`src/rtl/ncca_pkg.sv`:
```
// ncca_pkg: mode encodings, digit width and PP exactness selection shared by the approximate multiplier
package ncca_pkg;
  localparam logic [1:0] MODE_EXACT  = 2'd0;
  localparam logic [1:0] MODE_SPLIT  = 2'd1;
  localparam logic [1:0] MODE_APPROX = 2'd2;
  localparam int DIGIT = 4;
  function automatic logic pp_is_exact(input logic [1:0] mode, input int i, input int j, input int exact_rank);
    return mode == MODE_SPLIT ? (i + j >= exact_rank) : mode != MODE_APPROX;
  endfunction
endpackage

```
`src/rtl/ncca_nib_mul.sv`:
```
// ncca_nib_mul: 4x4 -> 8 digit multiplier, optionally zeroing the TRUNC low bits
module ncca_nib_mul #(
  parameter int TRUNC = 2
) (
  input  logic [3:0] a,
  input  logic [3:0] b,
  input  logic       exact,
  output logic [7:0] p
);
  localparam logic [7:0] KEEP = 8'hFF << TRUNC;
  logic [7:0] full;
  assign full = 8'(a) * 8'(b);
  assign p = exact ? full : full & KEEP;
endmodule

```
`src/rtl/ncca_pipe_mul.sv`:
```
// ncca_pipe_mul: 3-stage pipelined WxW approximate multiplier built from per-digit partial products
module ncca_pipe_mul
  import ncca_pkg::*;
#(
  parameter int W          = 8,
  parameter int TRUNC      = 2,
  parameter int EXACT_RANK = 2 * (W / 4) - 2
) (
  input  logic           clk,
  input  logic           rst,
  input  logic           in_valid,
  output logic           in_ready,
  input  logic [W-1:0]   in_a,
  input  logic [W-1:0]   in_b,
  input  logic [1:0]     in_mode,
  output logic           out_valid,
  input  logic           out_ready,
  output logic [2*W-1:0] out_prod,
  output logic [1:0]     out_mode
);
  localparam int N = W / DIGIT;
  logic           adv, v1, v2, v3;
  logic [W-1:0]   a1, b1;
  logic [1:0]     m1, m2;
  logic [7:0]     pp_c [N*N];
  logic [7:0]     pp   [N*N];
  logic [2*W-1:0] sum;
  // one global enable: the whole pipe moves or the whole pipe holds
  assign adv       = !v3 || out_ready;
  assign in_ready  = adv;
  assign out_valid = v3;
  for (genvar i = 0; i < N; i++) begin : g_a
    for (genvar j = 0; j < N; j++) begin : g_b
      ncca_nib_mul #(.TRUNC(TRUNC)) u_nib (
        .a    (a1[DIGIT*i +: DIGIT]),
        .b    (b1[DIGIT*j +: DIGIT]),
        .exact(pp_is_exact(m1, i, j, EXACT_RANK)),
        .p    (pp_c[i*N+j])
      );
    end
  end
  always_comb begin
    sum = '0;
    for (int k = 0; k < N*N; k++) sum = sum + ((2*W)'(pp[k]) << (DIGIT * (k / N + k % N)));
  end
  always_ff @(posedge clk or posedge rst) begin
    if (rst) begin
      v1       <= 1'b0;
      v2       <= 1'b0;
      v3       <= 1'b0;
      a1       <= '0;
      b1       <= '0;
      m1       <= MODE_EXACT;
      m2       <= MODE_EXACT;
      pp       <= '{default: '0};
      out_prod <= '0;
      out_mode <= MODE_EXACT;
    end else if (adv) begin
      v1       <= in_valid;
      a1       <= in_a;
      b1       <= in_b;
      m1       <= in_mode == 2'd3 ? MODE_EXACT : in_mode;
      v2       <= v1;
      pp       <= pp_c;
      m2       <= m1;
      v3       <= v2;
      out_prod <= sum;
      out_mode <= m2;
    end
  end
endmodule
```
`config.mk`:
```
export PLATFORM = asap7
export DESIGN_NAME = ncca_pipe_mul
export DESIGN_NICKNAME = d
export VERILOG_FILES = /design/src/rtl/ncca_pkg.sv /design/src/rtl/ncca_nib_mul.sv /design/src/rtl/ncca_pipe_mul.sv
export SDC_FILE = /design/constraint.sdc
export NUM_CORES = 1
export LEC_CHECK = 0
export BUFFER_PORTS_ARGS = -buffer_cell BUFx2_ASAP7_75t_R
export CORE_ASPECT_RATIO = 0.6
export CORE_MARGIN = 1.5
export CORE_UTILIZATION = 45
export CORNER = WC
export CTS_CLUSTER_DIAMETER = 50
export DETAILED_ROUTE_END_ITERATION = 8
export RECOVER_POWER = 50
export SYNTH_ARGS = -nofsm -noshare
export SYNTH_HDL_FRONTEND = slang
export SYNTH_SLANG_ARGS = --single-unit
```
`constraint.sdc`:
```
# times in ps, capacitances in fF
create_clock -name clk -period 1570 [get_ports clk]
set_clock_uncertainty 20 [all_clocks]
set_input_delay 157 -clock clk [delete_from_list [all_inputs] [get_ports clk]]
set_output_delay 157 -clock clk [all_outputs]
set_load 5 [all_outputs]
```
Yosys cells after proc, flatten, opt, wreduce, memory -nomap -nowiden:

Cells that the tools add are included.

* bits of input ports: 22
* output and inout bits: 20
* flip-flop bits (word level): 73

* multiply operators: 4
* muxes and demuxes: 7
* add/subtract/negate cells: 3
* equal/unequal tests: 3
* reductions and logical operators: 2

Operators with widths (number)
* $mul 4x4->8: 4
* $add 14x16->16: 1
* $add 13x12->14: 1
* $add 8x12->13: 1
* $mux 2: 5
* $eq 2x1->1 const B: 1
* $eq 2x2->1 const B: 1
* $mux 1: 2
* $ne 2x2->1 const B: 1
* $logic_not 1->1: 1
* $logic_or 1x1->1: 1

Logic depth before layout (Yosys ltp):

Gate-level depths: netlist of run 1.

* depth after elaboration: 3
* mapped depth: 14

Modules after synthesis:

Synthesis of run 1 repeated with hierarchy kept, for this count alone.

* cell total of the unflattened synthesis: 680
* area, all modules: 89.565 um^2

Modules (own cells, without submodules)
* ncca_pipe_mul: area each 53.115 um^2, instances 1, cells each 364
* ncca_nib_mul: area each 9.112 um^2, instances 4, cells each 79

Worst setup path after synthesis of run 1:

OpenSTA, ideal clock, no wires.

* kind: register to register
* start: register a1[0]
* end: register pp[30] (netlist bit)
* required time: 1515.9 ps
* path slack: 762.9 ps
* stages on the path, launching flop included: 15
* data arrival time: 753.0 ps
* period minus slack after synthesis: 807.1 ps
* buffers on the path: 2
* cell sequence: DFFASRHQNx1 BUFx3 BUFx2 OR2x2 XNOR2x2 XNOR2x2 FAx1 INVx1 FAx1 OA21x2 AO22x1 MAJx2 OA22x2 XNOR2x1 OA21x2

* word-level cells in the longest chain between the ends: 1

Ends and longest elaborated chain
* start: declaration: RTL line ncca_pipe_mul.sv:23 `logic [W-1:0] a1, b1;`
* start signal: assignment: RTL line ncca_pipe_mul.sv:60 `a1 <= in_a;`
* $mul 4x4->8: RTL line ncca_nib_mul.sv:12 `assign full = 8'(a) * 8'(b);`
* end signal: assignment: RTL line ncca_pipe_mul.sv:64 `pp <= pp_c;`
* end: declaration: RTL line ncca_pipe_mul.sv:26 `logic [7:0] pp [N*N];`

No other way between the ends.
A chain may end at the register's enable or synchronous reset.

Worst setup path after layout of run 1:

Ends and elaborated chain as after synthesis.

==> results of run 1 <==
## path summary, 6_finish.rpt
| check | start | endpoint | slack [ps] |
|---|---|---|---|
| max | a1[0]$_DFFE_PP0P_ | pp[30]$_DFFE_PP0P_ | 695 |
| min | v2$_DFFE_PP0P_ | out_valid$_DFFE_PP0P_ | 60 |
| max in group asynchronous | rst | pp[6]$_DFFE_PP0P_ | 992 |
| min in group asynchronous | rst | out_prod[0]$_DFFE_PP0P_ | 233 |
| min reg2reg | v2$_DFFE_PP0P_ | out_valid$_DFFE_PP0P_ | 60 |
| max reg2reg | a1[0]$_DFFE_PP0P_ | pp[30]$_DFFE_PP0P_ | 695 |
## state kept, by name, summed over array words and instances, names as in the netlist
name and cells:
b1 8, out_mode 2, out_valid 1, m2 2, a1 8, v2 1
v1 1, m1 2, pp 32, out_prod 16
## through the flow
stage	area (sq um)	utilization	hold slack, ps	power, mW
detailed placement	94.6	0.497	60.7	0.294
CTS	96.1	0.505	61.0	0.322
global placement	94.6	0.497	59.9	0.291
floorplan	92.0	-	57.1	0.271
finish	96.0	0.504	60.1	0.320
global route	96.0	0.504	60.8	0.335
## cells by family (layout without fill, tap and decap cells)
group           Yosys count  after routing
compound gates          166            166
other cells               1             73
buf+inv                 128            151
xor+xnor                 54             54
flops                    73             73
fa+ha+maj                33             33
simple gates            210            210
## routing by layer
| layer | track usage | vias up | part of all wire | wire [um] |
|---|---|---|---|---|
| M1 | - | 2277 | - | - |
| M2 | 0.200 | 3554 | 0.45 | 813 |
| M3 | 0.134 | 345 | 0.44 | 791 |
| M4 | 0.0215 | 37 | 0.085 | 152 |
| M5 | 0.0140 | 0 | 0.017 | 31 |
| M6 | 0 | 0 | 0 | 0 |
| M7 | 0 | - | 0 | 0 |
## layout make-up
class                   count  area share
clock buffers              13      0.0158
inverters                  88      0.0401
multi-input cells         463       0.561
flip-flops and latches     73       0.288
well taps                  78      0.0237
tie cells                  73      0.0332
repair buffers             50      0.0381
## power by group
group,internal (mW),switching (mW),total [mW],leakage [nW]
logic,0.106,0.106,0.213,683
registers,0.0641,0.0160,0.0803,172
clock network,0.0135,0.0138,0.0274,25.7
total,0.184,0.136,0.320,881
## cells in the final DEF, fill, tap and decap left out, drive strengths merged, types with 14 or more instances in the layout
master	count
AO21	52
FA	21
INV	88
NAND2	41
AND3	15
OR2	33
OA21	31
DFFASRHQN	73
OA211	14
XNOR2	43
BUF	63
NOR2	49
OR3	17
AND2	34
TIEHI	73
==> qor.txt, run 1 <==
outcome - finished with violations
violated checks - slew limit
largest net degree at the start of global routing - 54
Compound-Gate Fraction of Synth Area - 0.226
CTS Buffer Depth - 2
Max-Cap Viols - 0
adder-cell share of the synthesized area - 0.0660
Clk Latency, worst-skew pair - 94 ps
most frequent cell after synthesis - INVx1
gr ovfl total - 0
starting density of the core - 0.466
row cnt - 39
Num CTS Buffers - 9
CP max-delay cell - DFFASRHQNx1
vias in the first global route - 5665
first-pass GRT wire length - 2.91 mm
largest family of logic cells by synthesized area - compound AO/OA/AOI/OAI gates
RSZ-0062 raised after global routing - no
final setup violation count - 0
Post-Route WL - 1.79 mm
post-synth top area cell - DFFASRHQNx1
antenna fix cells - 0
hold depth - 1
Core Area - 190 sq um
Layout Cells excl Fill - 838
Clock Sink Count - 73
Synth Cell Area - 88.8 sq um
Top Ports - 42
Post-synth top flop - DFFASRHQNx1
crit-path cells - OR2x2 > XNOR2x2 > XNOR2x2 > FAx1 > INVx1 > FAx1 > OA21x2 > AO22x1 > MAJx2 > OA22x2 > XNOR2x1 > OA21x2
cells after synthesis - 665
antenna viol nets, final - 0
post-route minimum period - 875 ps
drt pass-1 iters - 4
Post-CTS Resized - 0
Worst Path Buf+Inv - 1
CP Data Arrival Time - 920 ps
DIE AREA - 293 sq um
Fmax - 1.14 GHz
# DRC - 0
Worst Path Required - 1615 ps
Hold Vio Cnt, Final - 0
dominant cells by area after synthesis - DFFASRHQNx1 31%, XNOR2x2 7.4%, AO21x1 5.0%
delay-heaviest family, CP - adder cells
Yosys top cell area share - 0.312
setup TNS - 0 ps
Vias - 6213
post-synthesis sequential area ratio - 0.312
leakage - 881 nW
postcts setup bufs - 0
fin nets - 801
Critical Path End Type - flip-flop
Worst Reg2Reg Path Length in Cells - 12
Seq cells post-synth - 73
synth unique cells - 42
Root Driver - BUFx4
DP HPWL - 1.36 mm
gpl congestion - 0.569
Total Routing Usage GR - 0.0752
Worst Slack Setup Final - 695 ps
pre-CTS WS - 697 ps
DP Cell Count - 825
Cell Pwr Density - 3340 mW/mm^2
Ys Warns - 1
most instantiated cells after synthesis - 88 x INVx1, 73 x DFFASRHQNx1, 51 x AO21x1, 45 x NOR2x1
Slew Viols, Final - 105
DR iter-0 viols - 197
Die W - 21.1 um
htree depth - 3
WL per Instance - 2.13 um
Syn-to-layout area delta - 8.13%
Fillers - 1009
share of cells above drive strength 1 - 0.357
clk slew on worst S/H paths - 32 ps
CP max stage delay - 186 ps
area of the multi-input gates - 53.9 sq um
post-synthesis async set-or-reset flop share - 1.00
Worst Path Class, Setup - flip-flop to flip-flop
post-synthesis simple-gate area fraction - 0.217
Mean Syn Cell Area - 0.134 sq um
Worst Setup Start Kind - flip-flop
Slew headroom - -1.13
vias per std cell - 7.41
hold_buf cts - 0
CP max FO - 17
xor and xnor area share after synthesis - 0.0980
Levels on crit path - 12
CTS tree - done
pin slew with the least headroom to its limit - 680 ps
register area - 27.7 sq um
# port buffers - 41
class of the worst hold path - flip-flop to flip-flop
crit share post-route - 0.557
VDD IR max - 1.00 mV
Die Span Y - 13.9 um
No activity file was read; power rests on OpenSTA's default activity.
==> run 2: changes to the inputs <==
PLACE_DENSITY = 0.66   (was not set)
clock period = 736 ps   (was 1570 ps; I/O delays follow)
==> qor.txt, run 2 (synthesized netlist as in run 1, its figures left out) <==
# DRC - 0
Hold Vio Cnt, Final - 0
vias in the first global route - 5845
antenna fix cells - 0
gr ovfl total - 0
CP max stage delay - 118 ps
Clock Power Share - 0.083
Syn-to-layout area delta - 12.2%
drt pass-1 iters - 4
Worst Path Required - 784 ps
Top Registers - pp (32), out_prod (16)
pre-CTS WS - -10.9 ps
final setup violation count - 0
Slew Viols, Final - 52
CTS tree - done
Max-Cap Viols - 0
Worst Path Buf+Inv - 1
Top reg by flops - pp
fin nets - 847
P_sw - 295 uW
Worst Slack Setup Final - 23.1 ps
combinational share of power - 0.684
Layout Cells excl Fill - 886
Total Routing Usage GR - 0.0758
row cnt - 39
clk slew on worst S/H paths - 34 ps
R2R setup slack - 23 ps
CP max-delay cell - FAx1
starting density of the core - 0.466
final instance area - 99.7 sq um
htree depth - 3
Fmax - 1.40 GHz
WL per Instance - 2.04 um
Worst Path Class, Setup - flip-flop to flip-flop
Core Area - 190 sq um
leakage - 932 nW
delay-heaviest family, CP - adder cells
post-route minimum period - 713 ps
WHS - 8.50 ps
vias per std cell - 7.22
# port buffers - 41
Critical Path End Type - flip-flop
crit-path cells - OR2x2 > XNOR2x2 > XNOR2x2 > FAx1 > INVx1 > FAx1 > OA21x2 > AO22x2 > MAJx2 > OA22x2 > XNOR2x1 > OA21x2
largest net degree at the start of global routing - 69
outcome - finished with violations
pin slew with the least headroom to its limit - 690 ps
Vias - 6398
DP Cell Count - 849
DP HPWL - 1.38 mm
gpl congestion - 0.566
CP max FO - 4
max FFs per register - 32
CTS Buffer Depth - 2
Num CTS Buffers - 9
Top Ports - 42
antenna viol nets, final - 0
Die Span Y - 13.9 um
first-pass GRT wire length - 2.93 mm
Clk Latency, worst-skew pair - 96 ps
Clock Sink Count - 73
share of cells above drive strength 1 - 0.399
Reg power frac - 0.233
Pint - 396 uW
CP Data Arrival Time - 761 ps
Worst Setup Start Kind - flip-flop
DR iter-0 viols - 193
commonest cells after routing, fill and taps aside - 94 x BUFx2, 87 x INVx1, 73 x DFFASRHQNx1, 73 x TIEHIx1, 51 x AO21x1
Root Driver - BUFx4
Post-Route WL - 1.80 mm
Die W - 21.1 um
total power - 692 uW
placed cell areas - 96.4 sq um
class of the worst hold path - primary input to flip-flop
Net Sw Frac - 0.426
violated checks - slew limit
VDD IR max - 2.30 mV
DIE AREA - 293 sq um
Slew headroom - -1.16
Cell Pwr Density - 6940 mW/mm^2
crit share post-route - 0.969
commonest non-fill, non-tap cell in the layout - BUFx2
[run 2: metrics by stage]
stage,TNS (ps),util
floorplan,-43.6,-
finish,0,0.523
detailed placement,-10.9,0.506
global route,-7.60,0.523
global placement,0,0.506
CTS,0,0.522
[run 2: final timing paths]
check,from,end,cells after the start
min in group asynchronous,rst,out_prod[0]$_DFFE_PP0P_,2
max in group asynchronous,rst,out_prod[15]$_DFFE_PP0P_,3
setup / recovery,a1[0]$_DFFE_PP0P_,pp[30]$_DFFE_PP0P_,12
hold reg to reg,v2$_DFFE_PP0P_,out_valid$_DFFE_PP0P_,1
hold / removal,in_mode[0],m1[1]$_DFFE_PP0P_,4
setup reg to reg,a1[0]$_DFFE_PP0P_,pp[30]$_DFFE_PP0P_,12
[run 2: repair_timing]
item | 4_1_cts | 5_1_grt
endpoints found under the hold margin | 22 | 1
hold buffers | 19 | 1
gates resized for setup | 0 | 4
pin swaps | 1 | 1
endpoints found under the setup margin | 1 | 1
setup buffers | 1 | 1
[run 2: worst register-to-register path: stages, from the launching register on]
cell and delay [ps]:
DFFASRHQNx1 100, OR2x2 44, XNOR2x2 44, XNOR2x2 56, FAx1 118, INVx1 44
FAx1 44, OA21x2 40, AO22x2 39, MAJx2 41, OA22x2 44, XNOR2x1 18
OA21x2 33
[run 2: cell type report]
cell class | count | area, sq um
fillers | 985 | 90.8
multi-input cells | 463 | 53.9
flip-flops and latches | 73 | 27.7
repair buffers | 96 | 7.19
inverters | 88 | 3.89
tie cells | 73 | 3.19
well taps | 78 | 2.27
clock buffers | 13 | 1.34
clock inverters | 2 | 0.160
[run 2: power groups by stage]
stage	clock [mW]	combinational [mW]	sequential (mW)
3_3_place_gp	0	0.464	0.163
3_5_place_dp	0	0.470	0.163
5_1_grt	0.0622	0.497	0.163
2_1_floorplan	0	0.421	0.159
6_report	0.0575	0.473	0.161
4_1_cts	0.0588	0.473	0.161
[run 2: routing by layer]
layer	GRT usage	routed length (um)
M3	0.143	846
M4	0.0283	166
M2	0.186	761
M6	0	0
M5	0.0137	30
M7	0	0
